[src/rtl/hazard_pkg.sv]
// ============================================================================
// Module  : hazard_pkg
// Purpose : Shared types and constants for the pipeline hazard controller.
//           Holds the sequencer state encoding, the hard-wired zero register
//           index and the default register-index width.
// Ports   : none (package)
// Config  : none
// Revision: 1.0  initial release
// ============================================================================
`default_nettype none

package hazard_pkg;

  // Default register index width for the 16-bit five-stage core
  localparam int REG_W_DEFAULT = 3;

  // Register 0 is hard-wired to zero and can never create a data hazard
  localparam int REG_ZERO = 0;

  typedef enum logic [1:0] {
    ST_RUN       = 2'd0,
    ST_FLUSH     = 2'd1,
    ST_MISS_WAIT = 2'd2,
    ST_FAULT     = 2'd3
  } hz_state_e;

endpackage : hazard_pkg

`default_nettype wire

[src/rtl/hazard_cmp.sv]
// ============================================================================
// Module  : hazard_cmp
// Purpose : Purely combinational load-use hazard detector. Flags when the
//           load in EX writes a register the instruction in ID reads.
// Ports   : id_rs, id_rt       - source registers of the ID instruction
//           id_uses_rs/_rt     - ID instruction actually reads rs / rt
//           ex_mem_read        - EX instruction is a load
//           ex_dst             - destination register of the EX instruction
//           load_use           - hazard detected
// Config  : none
// Revision: 1.0  initial release
// ============================================================================
`default_nettype none

module hazard_cmp
  import hazard_pkg::*;
#(
  parameter int REG_W = REG_W_DEFAULT
) (
  input  logic [REG_W-1:0] id_rs,
  input  logic [REG_W-1:0] id_rt,
  input  logic             id_uses_rs,
  input  logic             id_uses_rt,
  input  logic             ex_mem_read,
  input  logic [REG_W-1:0] ex_dst,
  output logic             load_use
);

  logic dst_nonzero;
  logic rs_match;
  logic rt_match;

  assign dst_nonzero = (ex_dst != REG_W'(REG_ZERO));
  assign rs_match    = id_uses_rs && (id_rs == ex_dst);
  assign rt_match    = id_uses_rt && (id_rt == ex_dst);
  assign load_use    = ex_mem_read && dst_nonzero && (rs_match || rt_match);

endmodule : hazard_cmp

`default_nettype wire

[src/rtl/pipeline_hazard_ctrl.sv]
// ============================================================================
// Module  : pipeline_hazard_ctrl
// Purpose : Central sequencer for the five-stage core. Produces the PC,
//           IF/ID, ID/EX and EX/MEM load/clear controls for load-use stalls,
//           taken-branch squashes and cache-miss freezes (with timeout fault).
//           Outputs are Mealy: decoded from state plus the current inputs.
// Ports   : clk, rst_n (async, active low)
//           id_rs, id_rt, id_uses_rs, id_uses_rt, ex_mem_read, ex_dst
//           branch_taken, hit
//           pc_write, if_id_write, if_id_flush, id_ex_write, id_ex_bubble,
//           ex_mem_flush, miss_fault
//           stall_cycles, flush_events (only with HAZARD_PERF_CNT_EN)
// Config  : `define HAZARD_PERF_CNT_EN adds saturating performance counters.
// Revision: 1.0  initial release
// ============================================================================
`default_nettype none

module pipeline_hazard_ctrl
  import hazard_pkg::*;
#(
  parameter int REG_W        = REG_W_DEFAULT,
  parameter int FLUSH_CYCLES = 2,
  parameter int MISS_TIMEOUT = 255
) (
  input  logic             clk,
  input  logic             rst_n,
  input  logic [REG_W-1:0] id_rs,
  input  logic [REG_W-1:0] id_rt,
  input  logic             id_uses_rs,
  input  logic             id_uses_rt,
  input  logic             ex_mem_read,
  input  logic [REG_W-1:0] ex_dst,
  input  logic             branch_taken,
  input  logic             hit,
  output logic             pc_write,
  output logic             if_id_write,
  output logic             if_id_flush,
  output logic             id_ex_write,
  output logic             id_ex_bubble,
  output logic             ex_mem_flush,
`ifdef HAZARD_PERF_CNT_EN
  output logic [15:0]      stall_cycles,
  output logic [15:0]      flush_events,
`endif
  output logic             miss_fault
);

  localparam logic [2:0] FLUSH_INIT = 3'(FLUSH_CYCLES - 1);
  localparam logic [8:0] MISS_LIMIT = 9'(MISS_TIMEOUT);

  hz_state_e  state, state_nxt;
  logic [7:0] miss_cnt, miss_cnt_nxt;
  logic [2:0] flush_cnt, flush_cnt_nxt;
  logic [8:0] miss_inc;
  logic       load_use;
  logic       run_rules;
  logic       enter_miss;
  logic       freeze;
  logic       branch_evt;

  hazard_cmp #(
    .REG_W (REG_W)
  ) u_cmp (
    .id_rs       (id_rs),
    .id_rt       (id_rt),
    .id_uses_rs  (id_uses_rs),
    .id_uses_rt  (id_uses_rt),
    .ex_mem_read (ex_mem_read),
    .ex_dst      (ex_dst),
    .load_use    (load_use)
  );

  // Widened so the comparison against a limit of 255 cannot wrap
  assign miss_inc = {1'b0, miss_cnt} + 9'd1;

  always_ff @(posedge clk or negedge rst_n) begin
    if (!rst_n) begin
      state     <= ST_RUN;
      miss_cnt  <= '0;
      flush_cnt <= '0;
    end else begin
      state     <= state_nxt;
      miss_cnt  <= miss_cnt_nxt;
      flush_cnt <= flush_cnt_nxt;
    end
  end

  always_comb begin
    state_nxt     = state;
    miss_cnt_nxt  = miss_cnt;
    flush_cnt_nxt = flush_cnt;
    pc_write      = 1'b1;
    if_id_write   = 1'b1;
    if_id_flush   = 1'b0;
    id_ex_write   = 1'b1;
    id_ex_bubble  = 1'b0;
    ex_mem_flush  = 1'b0;
    miss_fault    = 1'b0;
    run_rules     = 1'b0;
    enter_miss    = 1'b0;
    freeze        = 1'b0;
    branch_evt    = 1'b0;

    case (state)
      ST_RUN: begin
        run_rules = 1'b1;
      end
      ST_FLUSH: begin
        if (!hit) begin
          // A miss wins over the squash; leftover flush count is dropped
          enter_miss = 1'b1;
        end else begin
          // Any branch seen here belongs to a squashed instruction
          if_id_flush   = 1'b1;
          id_ex_bubble  = 1'b1;
          flush_cnt_nxt = flush_cnt - 3'd1;
          if (flush_cnt <= 3'd1) begin
            state_nxt = ST_RUN;
          end
        end
      end
      ST_MISS_WAIT: begin
        if (hit) begin
          // Miss resolved: this same cycle is handled exactly like RUN
          run_rules    = 1'b1;
          miss_cnt_nxt = '0;
          state_nxt    = ST_RUN;
        end else begin
          freeze       = 1'b1;
          miss_cnt_nxt = miss_inc[7:0];
          if (miss_inc >= MISS_LIMIT) begin
            state_nxt = ST_FAULT;
          end
        end
      end
      ST_FAULT: begin
        freeze     = 1'b1;
        miss_fault = 1'b1;
      end
      default: begin
        state_nxt = ST_RUN;
      end
    endcase

    if (run_rules) begin
      if (!hit) begin
        enter_miss = 1'b1;
      end else if (branch_taken) begin
        if_id_flush   = 1'b1;
        id_ex_bubble  = 1'b1;
        ex_mem_flush  = 1'b1;
        branch_evt    = 1'b1;
        flush_cnt_nxt = FLUSH_INIT;
        state_nxt     = (FLUSH_CYCLES <= 1) ? ST_RUN : ST_FLUSH;
      end else if (load_use) begin
        // Hold PC and IF/ID, let ID/EX load a bubble behind the load
        pc_write     = 1'b0;
        if_id_write  = 1'b0;
        id_ex_bubble = 1'b1;
      end
    end

    if (enter_miss) begin
      freeze        = 1'b1;
      miss_cnt_nxt  = 8'd1;
      flush_cnt_nxt = '0;
      state_nxt     = (MISS_TIMEOUT <= 1) ? ST_FAULT : ST_MISS_WAIT;
    end

    if (freeze) begin
      pc_write     = 1'b0;
      if_id_write  = 1'b0;
      id_ex_write  = 1'b0;
      if_id_flush  = 1'b0;
      id_ex_bubble = 1'b0;
      ex_mem_flush = 1'b0;
    end

    // While reset is held the outputs show their reset values regardless
    // of the Mealy decode of the live inputs
    if (!rst_n) begin
      pc_write     = 1'b1;
      if_id_write  = 1'b1;
      if_id_flush  = 1'b0;
      id_ex_write  = 1'b1;
      id_ex_bubble = 1'b0;
      ex_mem_flush = 1'b0;
      miss_fault   = 1'b0;
      branch_evt   = 1'b0;
    end
  end

`ifdef HAZARD_PERF_CNT_EN
  always_ff @(posedge clk or negedge rst_n) begin
    if (!rst_n) begin
      stall_cycles <= '0;
      flush_events <= '0;
    end else begin
      if (!pc_write && (stall_cycles != 16'hFFFF)) begin
        stall_cycles <= stall_cycles + 16'd1;
      end
      if (branch_evt && (flush_events != 16'hFFFF)) begin
        flush_events <= flush_events + 16'd1;
      end
    end
  end
`else
  // Counters absent; the branch event strobe has no consumer
  logic unused_branch_evt;
  assign unused_branch_evt = branch_evt;
`endif

endmodule : pipeline_hazard_ctrl

`default_nettype wire

[config.mk]
export PLATFORM = ihp-sg13g2
export DESIGN_NAME = pipeline_hazard_ctrl
export DESIGN_NICKNAME = d
export VERILOG_FILES = /design/src/rtl/hazard_pkg.sv /design/src/rtl/hazard_cmp.sv /design/src/rtl/pipeline_hazard_ctrl.sv
export SDC_FILE = /design/constraint.sdc
export NUM_CORES = 1
export LEC_CHECK = 0
export ABC_AREA = 1
export CAP_MARGIN = 30
export CORE_AREA = 20 20 83 86
export DETAILED_ROUTE_END_ITERATION = 10
export DIE_AREA = 0 0 103 106
export DONT_BUFFER_PORTS = 1
export PLACE_DENSITY = 0.56
export RECOVER_POWER = 50
export REMOVE_ABC_BUFFERS = 1
export SLEW_MARGIN = 20
export SYNTH_ARGS = -nofsm -noshare
export SYNTH_HDL_FRONTEND = slang
export SYNTH_SLANG_ARGS = --single-unit
[constraint.sdc]
create_clock -name clk -period 1.1 [get_ports clk]
set_input_delay 0.11 -clock clk [delete_from_list [all_inputs] [get_ports clk]]
set_output_delay 0.11 -clock clk [all_outputs]
set_load 0.02 [all_outputs]
======== After elaboration in Yosys (flattened, before gate mapping) ========
Cells that the tools add are included.
operators by class
  $lt $le $gt $ge ......................... 2
  eq/ne operators ......................... 5
  reduce and logical (&&, ||, !) cells .... 8
  add/sub/neg operators ................... 2
  mux-type cells .......................... 53
operators by type and width
  cell                                                 number
  2-to-1 mux 1 bit                                     33
  2-to-1 mux 8 bit                                     3
  2-to-1 mux 3 bit                                     6
  2-to-1 mux 2 bit                                     8
  adder 8 x 1 -> 9 bit, second input constant          1
  >= comparator 9 x 8 -> 1 bit, second input constant  1
  == test 3 bit                                        2
  == test 2 bit, second input constant                 2
  logical AND 1 bit                                    4
  case mux 1 bit (2 select lines)                      2
  case mux 2 bit (2 select lines)                      1
  <= comparator 3 x 1 -> 1 bit, second input constant  1
  nonzero test 3 bit                                   1
  subtractor 3 x 1 -> 3 bit, second input constant     1
  == test 2 x 1 -> 1 bit, second input constant        1
  logical NOT 2 bit                                    1
  nonzero test 2 bit                                   1
  logical OR 1 bit                                     1
storage, ports and cells
  bits in registers ....................... 13
  input bits .............................. 16
  logic and storage cells ................. 73

======== Longest topological paths before layout ========
Gate-level depths: netlist (run 1).
  depth in word-level cells ............... 10
  depth in mapped cells ................... 9
  gate-level depth less buffers ........... 9

======== By module ========
Synthesis (run 1) repeated with hierarchy kept, for this count alone.
second synthesis, totals
  cell total of the unflattened synthesis .. 115
  area total of the unflattened synthesis .. 1509.5 µm²
modules (own cells, without submodules)
  module                times used  area an instance (µm²)  cells an instance
  pipeline_hazard_ctrl  1           1344.4                  99
  hazard_cmp            1           165.1                   16

======== Worst setup path before layout (run 1) ========
No wires, ideal clock.
  path type ............................... register to output
  start point ............................. reg state[0]
  end point ............................... out pc_write
  buffers on the path ..................... 1
  path slack .............................. 180 ps
  cell stages (with the launch flop) ...... 7
  arrival time ............................ 810 ps
  data required time ...................... 990 ps
  cell sequence ........................... dfrbpq_1 > nand2_1 > nand2_1 > nand2_1 > inv_1 > a21oi_1 > buf_1
between the ends
  word-level cells in the longest chain between the ends .. 7
  elaborated cells on any way between the ends .. 13
  classes of those cells .................. eq/ne: 3; mux: 9; reduce/logical: 1
RTL lines
  what                             RTL line                     source
  from (decl)                      pipeline_hazard_ctrl.sv:51   hz_state_e state, state_nxt;
  from (signal assigned)           pipeline_hazard_ctrl.sv:82   state <= state_nxt;
  == test 2 x 1 -> 1 bit           pipeline_hazard_ctrl.sv:104  case (state)
  2-to-1 mux 1 bit                 pipeline_hazard_ctrl.sv:104
  2-to-1 mux 1 bit                 pipeline_hazard_ctrl.sv:146  if (!hit) begin
  2-to-1 mux 1 bit                 pipeline_hazard_ctrl.sv:145  if (run_rules) begin
  2-to-1 mux 1 bit                 pipeline_hazard_ctrl.sv:163  if (enter_miss) begin
  2-to-1 mux 1 bit * (2 in a row)  n/a
  to (decl)                        pipeline_hazard_ctrl.sv:35   output logic pc_write,
Every way passes the cells marked *; elsewhere a longest branch is shown, timed or not.

======== Worst setup path in the final report (run 1) ========
  start point ............................. reg state[0]
  end point ............................... out if_id_write
between the ends
  word-level cells in the longest chain between the ends .. 7
  elaborated cells on any way between the ends .. 13
  classes of those cells .................. eq/ne: 3; mux: 9; reduce/logical: 1
RTL lines
  what                    RTL line                     source
  == test 2 x 1 -> 1 bit  pipeline_hazard_ctrl.sv:104
  2-to-1 mux 1 bit        pipeline_hazard_ctrl.sv:104
  2-to-1 mux 1 bit        pipeline_hazard_ctrl.sv:146
  2-to-1 mux 1 bit        pipeline_hazard_ctrl.sv:145
  2-to-1 mux 1 bit        pipeline_hazard_ctrl.sv:163
  2-to-1 mux 1 bit *      pipeline_hazard_ctrl.sv:170  if (freeze) begin
  2-to-1 mux 1 bit *      pipeline_hazard_ctrl.sv:181  if (!rst_n) begin
  to (decl)               pipeline_hazard_ctrl.sv:36   output logic if_id_write,
Marks and branches as above.

==> results of run 1 <==
[cell usage in the layout (no fill, tap or decap), drive strengths merged]
cell / Yosys / layout
a21oi: 12 / 12
nand3b: 1 / 1
nand2b: 1 / 1
dfrbpq: 13 / 13
dlygate4sd3: 0 / 1
o21ai: 6 / 6
nand3: 9 / 9
or3: 1 / 1
inv: 20 / 21
buf: 1 / 9
nand4: 4 / 4
nor2: 15 / 15
nor2b: 1 / 1
xnor2: 6 / 6
nor3: 4 / 4
nand2: 18 / 18
or2: 1 / 1
[registers in the layout (all words and copies together) (netlist names)]
register,count
state,2
flush_cnt,3
miss_cnt,8
[final cells by class]
class | count | area (um2)
Clock buffer | 3 | 27.22
Clock inverter | 1 | 5.443
Fill cell | 246 | 2163
Inverter | 20 | 117.9
Multi-Input combinational cell | 79 | 754.8
Sequential cell | 13 | 638.7
Timing Repair Buffer | 7 | 67.13
[layer usage]
metal	track usage [%]	wire length (um)
Metal2	8.920	1318
Metal3	6.188	1286
Metal4	0	21
Metal5	0	0
[critical path, cell delays in order (launching register included)]
cell and delay (ns):
dfrbpq_2 0.22, nor2_2 0.07, nand4_1 0.11, a21oi_1 0.11, a21oi_1 0.09, buf_4 0.11
[path summary, 6_finish.rpt]
check,to,depth (start not counted),from
max in group asynchronous,miss_cnt[2],0,rst_n
worst max register to register,state[0],5,miss_cnt[0]
worst max-delay path,if_id_write,5,state[0]
worst min register to register,miss_cnt[4],2,miss_cnt[4]
min in group clk,miss_cnt[0],3,hit
worst min-delay path,flush_cnt[1],0,rst_n
[stage by stage]
stage	area (um2)	power [mW]	util, %
floorplan	1506	0.9649	-
global placement	1537	1.010	40.72
detailed placement	1537	1.018	40.72
CTS	1571	1.170	41.63
global route	1611	1.230	42.69
finish	1611	1.167	42.69
[timing repair]
item	4_1_cts	5_1_grt
hold endpoints to repair	0	1
setup endpoints to repair	2	3
setup buffers	0	2
gates resized for setup	1	2
hold buffers	0	1
[logic make-up after synthesis]
logic type,share of synthesized area (%)
xor gates and xnor gates,5.755
buffers and inverters,8.273
AOI/OAI and AO/OA,11.51
DFF,42.09
and+or+nand+nor,32.37
[power by group through the flow]
stage                     Combinational, mW  Sequential [mW]  Clock [mW]
after floorplan                       0.165            0.800           0
after global placement                0.201            0.809           0
after detailed placement              0.205            0.813           0
after CTS                             0.206            0.800       0.164
after global routing                  0.245            0.803       0.182
final                                 0.216            0.797       0.154
==> impl_metrics.tcl, run 1 <==
set metrics [dict create \
    dp_hpwl_um 2144 \
    n_tap_cell 0 \
    leakage_nw 139.1 \
    final-setup-viol-count 0 \
    firstDrtPassIters 4 \
    netlist_top_cells_area "dfrbpq_1 (42%), nand2_1 (6.7%), inv_1 (6.1%)" \
    fin_setup_tns_ns 0 \
    num_antenna_cells 0 \
    critPathArrivalTime_ns 0.90 \
    grt_util_all_layers_pct 3.680 \
    seq_power_share_pct 68.3 \
    wirelength_um 2626 \
    netlist_area_mm2 0.001513 \
    ys.warnings.count 1 \
    cts_tree "done" \
    synth_seq_cells 13 \
    crit_type "flop to output port" \
    drv_cap 0 \
    drv_fanout 0 \
    drv_slew 0 \
    postRouteAntennaNets 0 \
    setup_slack_ns 0.09471 \
    power_density_mw_per_mm2 724.5 \
    initial_utilization_pct 40.10 \
    nNetsFinal 140 \
    antenna_found_initial 0 \
    clk_pin_slew_worst_paths_ns 0.08 \
    max_freq_ghz 0.9947 \
    p_switching_mw 0.2682 \
    die_area_mm2 0.01092 \
    whs_ns 0.02462 \
    rrSetupSlack_ns 0.19 \
    synth_most_common_cell "inv_1" \
    post-route-drc-count 0 \
    io_pins 23 \
    p_comb_share_pct 18.5 \
    drt-initial-drc-count 48 \
    grt_pass1_vias 713 \
    report.final.hold_viol_count 0 \
    finalCriticalPeriod_ns 1.005 \
    critPathRequiredTime_ns 0.99 \
    syn_area_per_cell_um2 13.39 \
    cp_max_fo 5 \
    drive_above_1_share_pct 17.07 \
    core_mm2 0.003774 \
    routedWlPerCell_um 21.35 \
    area_growth_pct 6.475 \
    cts_num_sinks 13 \
    clock_path_buffers 2 \
    clockPowerShare_pct 13.2 \
    pre_cts_slack_ns 0.2042 \
    fin_cells 123 \
    peakVddDrop_uv 5667 \
    grt_pass1_wl_um 4320 \
    cts_root_buffer "buf_2" \
    grt.overflow.total 0 \
    slew-limit-headroom_pct 91.10 \
    fp.dieW_um 103 \
    synth_cells 113 \
    p_int_mw 0.8989 \
    ys.flop_type "dfrbpq_1" \
    place_congestion 0.6191 \
    port_buffers 0 \
    swShare_pct 22.98 \
    via_per_inst 5.683 \
    clk_latency_ns 0.17 \
    tritoncts.num_buffers 3 \
    rsz0062_at_grt "no" \
    status "complete, no violations" \
    yosys.area.top_type_share_pct 42.09 \
    synthTopCellsByCount "inv_1 (17), nand2_1 (14), dfrbpq_1 (13)" \
    ys_types 21 \
    min_path_type "input port to async pin" \
    critPathLaunchType "flop" \
    cp-end-kind "output port" \
    via_count 699 \
    tightestPinTransition_ns 0.2232 \
    dp.cells 116 \
    yosysSeqAreaShare_pct 42.09 \
    rows 16 \
    finalCritPeriodShare_pct 91.39 \
    grt_max_degree 17 \
    die_h_um 106 \
    finClkSkew_ns 0.005656 \
    synth_area_leader_cell "dfrbpq_1" \
    htree_levels 1 \
]
(Power assumes the default switching activity.)
==> run 2, diff against run 1 <==
--- a/config.mk
+++ b/config.mk
@@ -11,7 +11,7 @@
 export DETAILED_ROUTE_END_ITERATION = 10
 export DIE_AREA = 0 0 103 106
 export DONT_BUFFER_PORTS = 1
-export PLACE_DENSITY = 0.56
+export PLACE_DENSITY = 0.58
 export RECOVER_POWER = 50
 export REMOVE_ABC_BUFFERS = 1
 export SLEW_MARGIN = 20
==> constraint.sdc (replaced) <==
create_clock -name clk -period 0.8 [get_ports clk]
set_input_delay 0.08 -clock clk [delete_from_list [all_inputs] [get_ports clk]]
set_output_delay 0.08 -clock clk [all_outputs]
set_load 0.02 [all_outputs]
==> run 2 against run 1 <==
Net effect: the run now ends with hold timing, setup timing unresolved; clock-buffer cell count is the same; global-route usage grew 0.56 points; via count grew 20%; routed wire length grew 20%; combinational power grew 120%; clock skew shrank 0.0024 ns; sequential share of layout area shrank 7.0 points; worst hold slack lost 0.033 ns; non-clock buffer count grew 31; sequential cell count is the same; utilization grew 9.4 points; final cell count grew 25%; largest cell class unchanged; highest routed layer unchanged.
==> impl_metrics.tcl, run 2 (same netlist as run 1, synthesis figures left out) <==
set metrics [dict create \
    nNetsFinal 171 \
    cp_max_fo 4 \
    die_h_um 106 \
    clock_path_buffers 2 \
    n_tap_cell 0 \
    port_buffers 0 \
    htree_levels 1 \
    tightestPinTransition_ns 0.2697 \
    power_density_mw_per_mm2 908.9 \
    fin_setup_tns_ns -0.9663 \
    grt_pass1_wl_um 5054 \
    drv_fanout 0 \
    final_common_cell "buf_1" \
    grt_max_degree 11 \
    whs_ns -0.008792 \
    failed_checks "hold timing, setup timing" \
    via_count 837 \
    critPathRequiredTime_ns 0.72 \
    wl_metal2_um 1677 \
    critPathSlowestCell "dfrbpq_2" \
    pre_cts_slack_ns -0.06911 \
    routedWlPerCell_um 20.42 \
    fin_cells 154 \
    path_buf_inv 1 \
    area_growth_pct 29.86 \
    num_antenna_cells 0 \
    setup_slack_ns -0.1345 \
    place_congestion 0.5975 \
    routed-wl-metal4_um 22 \
    rows 16 \
    report.final.hold_viol_count 1 \
    cts_num_sinks 13 \
    drv_cap 0 \
    slew-limit-headroom_pct 89.24 \
    cp-end-kind "output port" \
    antenna_found_initial 0 \
    finalCritPeriodShare_pct 116.8 \
    peakVddDrop_uv 8958 \
    max_freq_ghz 1.070 \
    dp_hpwl_um 2335 \
    tritoncts.num_buffers 3 \
    cts_tree "done" \
    core_mm2 0.003774 \
    crit_type "flop to output port" \
    wirelength_um 3144 \
    post-route-drc-count 0 \
    critPathLaunchType "flop" \
    cpLargestDelayFamily "flip-flops" \
    drv_slew 0 \
    rsz0062_at_grt "yes" \
    metal3_wirelength_um 1444 \
    crit_chain "nor2_2 > nand4_1 > a21oi_2 > a21oi_2 > buf_8" \
    firstDrtPassIters 4 \
    largest-register "miss_cnt" \
    dp.cells 139 \
    largest_reg_flops 8 \
    fill_cells 233 \
    die_area_mm2 0.01092 \
    cts_root_buffer "buf_2" \
    finalCriticalPeriod_ns 0.9345 \
    crit_top_cell "a21oi_2" \
    postRouteAntennaNets 0 \
    drt-initial-drc-count 30 \
    min_path_type "input port to flop" \
    finClkSkew_ns 0.003283 \
    grt_util_all_layers_pct 4.239 \
    leakage_nw 120.5 \
    layout_common_cells "buf_1 (29), inv_1 (15), nor2_2 (11), dfrbpq_1 (11), nand2_1 (10)" \
    grt.overflow.total 0 \
    rrSetupSlack_ns -0.09 \
    final-setup-viol-count 16 \
    status "complete, but fails checks" \
    critPathArrivalTime_ns 0.85 \
    drive_above_1_share_pct 29.87 \
    cpPeakStageDelay_ns 0.22 \
    grt_pass1_vias 826 \
    fp.dieW_um 103 \
    via_per_inst 5.435 \
    cts_hold_buf 2 \
    total_power_mw 1.786 \
    io_pins 23 \
    clk_latency_ns 0.18 \
    initial_utilization_pct 40.10 \
    top_regs "miss_cnt x8, flush_cnt x3, state x2" \
    clk_pin_slew_worst_paths_ns 0.08 \
]
## run 2: changes by cell type in the layout (fill, tap and decap cells not counted), sizes merged
cell,previous run,this run
buf,9,39
dlygate4sd3,1,2
## run 2: path summary, 6_finish.rpt
check	startpoint	to	cells past startpoint
min	hit	state[1]	1
max in group asynchronous	rst_n	miss_cnt[5]	2
min in group asynchronous	rst_n	state[0]	1
max reg2reg	state[1]	state[0]	9
min reg2reg	flush_cnt[0]	flush_cnt[0]	2
max	state[0]	if_id_write	5
## run 2: what timing repair did
item                       in CTS  in global routing
gates cloned                    0                  0
gates resized for setup        16                 12
setup buffers                   4                  4
hold endpoints to repair       11                  1
setup endpoints to repair      16                 18
pin swaps                       5                  6
## run 2: report_power, final
group | total, mW | internal (mW) | switching, mW
Combinational | 0.469 | 0.229 | 0.240
Sequential | 1.09 | 1.03 | 0.0668
Clock | 0.223 | 0.0796 | 0.143
## run 2: layout make-up
class / count / area [um2] / share of cell area, %
multi-input cells: 79 / 818.3 / 41.64
flip-flops and latches: 13 / 640.5 / 32.59
repair buffers: 38 / 350.2 / 17.82
inverters: 20 / 123.4 / 6.279
clock buffers: 3 / 27.22 / 1.385
clock inverters: 1 / 5.443 / 0.2770
## run 2: worst register-to-register path: stages, from the launching register on
cell and delay, ns:
dfrbpq_2 0.23, buf_1 0.08, inv_2 0.03, nor2_2 0.08
inv_2 0.04, nor2_2 0.07, inv_1 0.05, a21oi_2 0.07
nand2_2 0.07, a21oi_2 0.05
## run 2: metrics by stage
step | util (%) | instance area [um2]
detailed placement | 45.58 | 1720
floorplan | - | 1506
global route | 52.07 | 1965
CTS | 49.66 | 1874
global placement | 45.58 | 1720
finish | 52.07 | 1965
## run 2: metal layers
layer	vias to the layer above	GRT usage (%)	part of all wire [%]
Metal1	456	-	-
Metal2	375	10.76	53
Metal3	6	6.781	46
Metal4	0	0	0.70
Metal5	-	0	0
==> run 3, diff against run 2 <==
--- a/config.mk
+++ b/config.mk
@@ -6,14 +6,12 @@
 export NUM_CORES = 1
 export LEC_CHECK = 0
 export ABC_AREA = 1
-export CAP_MARGIN = 30
 export CORE_AREA = 20 20 83 86
 export DETAILED_ROUTE_END_ITERATION = 10
 export DIE_AREA = 0 0 103 106
 export DONT_BUFFER_PORTS = 1
 export PLACE_DENSITY = 0.58
 export RECOVER_POWER = 50
-export REMOVE_ABC_BUFFERS = 1
 export SLEW_MARGIN = 20
 export SYNTH_ARGS = -nofsm -noshare
 export SYNTH_HDL_FRONTEND = slang
==> run 3 against run 2 <==
Net effect: the run still ends with hold timing, setup timing unresolved; utilization rose by 4.1 points; final cell count rose by 7.1%; worst setup slack got worse by 0.015 ns; critical endpoint is now ex_mem_flush; largest power group unchanged; highest routed layer unchanged.
==> impl_metrics.tcl, run 3 (same netlist as run 1, synthesis figures left out) <==
set metrics [dict create \
    status "complete, but fails checks" \
    failed_checks "hold timing, setup timing" \
    grt_pass1_vias 883 \
    fp.dieW_um 103 \
    leakage_nw 115.8 \
    total_power_mw 1.856 \
    power_density_mw_per_mm2 875.3 \
    cts_root_buffer "buf_2" \
    layout_common_cells "buf_1 (33), inv_1 (13), nor2_2 (12), buf_2 (12), nand2_2 (10)" \
    initial_utilization_pct 40.10 \
    io_pins 23 \
    top_regs "miss_cnt x8, flush_cnt x3, state x2" \
    critPathRequiredTime_ns 0.72 \
    cts_num_sinks 13 \
    grt_util_all_layers_pct 4.431 \
    setup_slack_ns -0.1498 \
    cp-end-kind "output port" \
    via_per_inst 5.315 \
    via_count 877 \
    place_congestion 0.6271 \
    r2r_start "miss_cnt[0]" \
    rrSetupSlack_ns -0.09 \
    dpl_cell_area_mm2 0.001751 \
    grt_pass1_wl_um 5313 \
    postRouteAntennaNets 0 \
    hold_path_depth 1 \
    drv_fanout 0 \
    swShare_pct 25.15 \
    die_area_mm2 0.01092 \
    finalCritPeriodShare_pct 118.7 \
    cp_max_fo 2 \
    htree_levels 1 \
    rows 16 \
    area_growth_pct 40.17 \
    top_layer_used "Metal4" \
    whs_ns -0.01652 \
    final-setup-viol-count 18 \
    drive_above_1_share_pct 39.39 \
    core_mm2 0.003774 \
    grt.overflow.total 0 \
    grt_max_degree 14 \
    wl_metal2_um 1786 \
    drt-initial-drc-count 30 \
    clk_pin_slew_worst_paths_ns 0.08 \
    metal3_wirelength_um 1491 \
    dp_hpwl_um 2386 \
    critPathLaunchType "flop" \
    p_int_mw 1.390 \
    fin_area_mm2 0.002121 \
    post-route-drc-count 0 \
    cts_tree "done" \
    min_path_type "input port to flop" \
    firstDrtPassIters 4 \
    clk_latency_ns 0.18 \
    critPathArrivalTime_ns 0.87 \
    n_tap_cell 0 \
    peakVddDrop_uv 5446 \
    finClkSkew_ns 0.001273 \
    largest-register "miss_cnt" \
    tritoncts.num_buffers 3 \
    drv_cap 0 \
    crit_type "flop to output port" \
    wirelength_um 3378 \
    num_antenna_cells 0 \
    crit_start "state[0]" \
    clockPowerShare_pct 12.0 \
    largest_reg_flops 8 \
    die_h_um 106 \
    p_switching_mw 0.4669 \
    finalCriticalPeriod_ns 0.9498 \
    nNetsFinal 182 \
    seq_power_share_pct 59.3 \
    routed-wl-metal4_um 100 \
    max_freq_ghz 1.053 \
    drv_slew 0 \
    final_common_cell "buf_1" \
    slew-limit-headroom_pct 90.13 \
    port_buffers 0 \
    cts_hold_buf 1 \
    cp-endpoint "ex_mem_flush" \
    hold_start "hit" \
    final_util_pct 56.20 \
    antenna_found_initial 0 \
    fin_setup_tns_ns -1.413 \
    routedWlPerCell_um 20.47 \
    rsz0062_at_grt "yes" \
    report.final.hold_viol_count 1 \
    ff2ff_path_depth 6 \
    tightestPinTransition_ns 0.2474 \
    p_comb_share_pct 28.7 \
    reg2reg_to "miss_cnt[6]" \
    synth_nets 129 \
    clock_path_buffers 2 \
]
-- run 3: routing by layer --
metal   vias up  GRT usage (%)
Metal5        -              0
Metal4        0              0
Metal3       24          6.912
Metal2      375          11.49
Metal1      478              -
-- run 3: worst min-delay path by stage --
| stage | to | slack [ns] |
|---|---|---|
| finish | state[1] | -0.02 |
| global route | state[1] | -0.04 |
| CTS | state[1] | -0.02 |
| detailed placement | flush_cnt[1] | 0.18 |
| global placement | state[1] | 0.17 |
| floorplan | state[1] | 0.17 |
-- run 3: cell type report --
cell class	instances	area, um2
Clock buffer	3	27.22
Clock inverter	1	5.443
Fill cell	217	1653
Inverter	20	127.0
Multi-Input combinational cell	79	843.7
Sequential cell	13	647.7
Timing Repair Buffer	49	469.9
-- run 3: timing repair --
item / 4_1_cts / 5_1_grt
endpoints found under the setup margin: 17 / 18
setup buffers: 9 / 6
pin swaps: 15 / 12
cloned: 0 / 0
hold endpoints to repair: 14 / 1
gates resized for setup: 27 / 16
-- run 3: critical path: stages (launching register included) --
cell and delay, ns:
dfrbpq_2 0.22, nor2_2 0.06, buf_1 0.09, nand2_2 0.07, buf_4 0.09, nor2_2 0.08, buf_8 0.09
-- run 3: power groups by stage --
stage / logic, mW / registers [mW] / clock network (mW)
after detailed placement: 0.359 / 1.12 / 0
after CTS: 0.481 / 1.10 / 0.229
after floorplan: 0.232 / 1.11 / 0
after global routing: 0.584 / 1.11 / 0.251
after global placement: 0.351 / 1.12 / 0
final: 0.534 / 1.10 / 0.222
-- run 3: metrics by stage --
stage	instances	worst slack, ns
finish	165	-0.1498
global placement	143	-0.05383
detailed placement	143	-0.06641
global route	165	-0.2139
CTS	157	-0.1365
floorplan	113	-0.03162
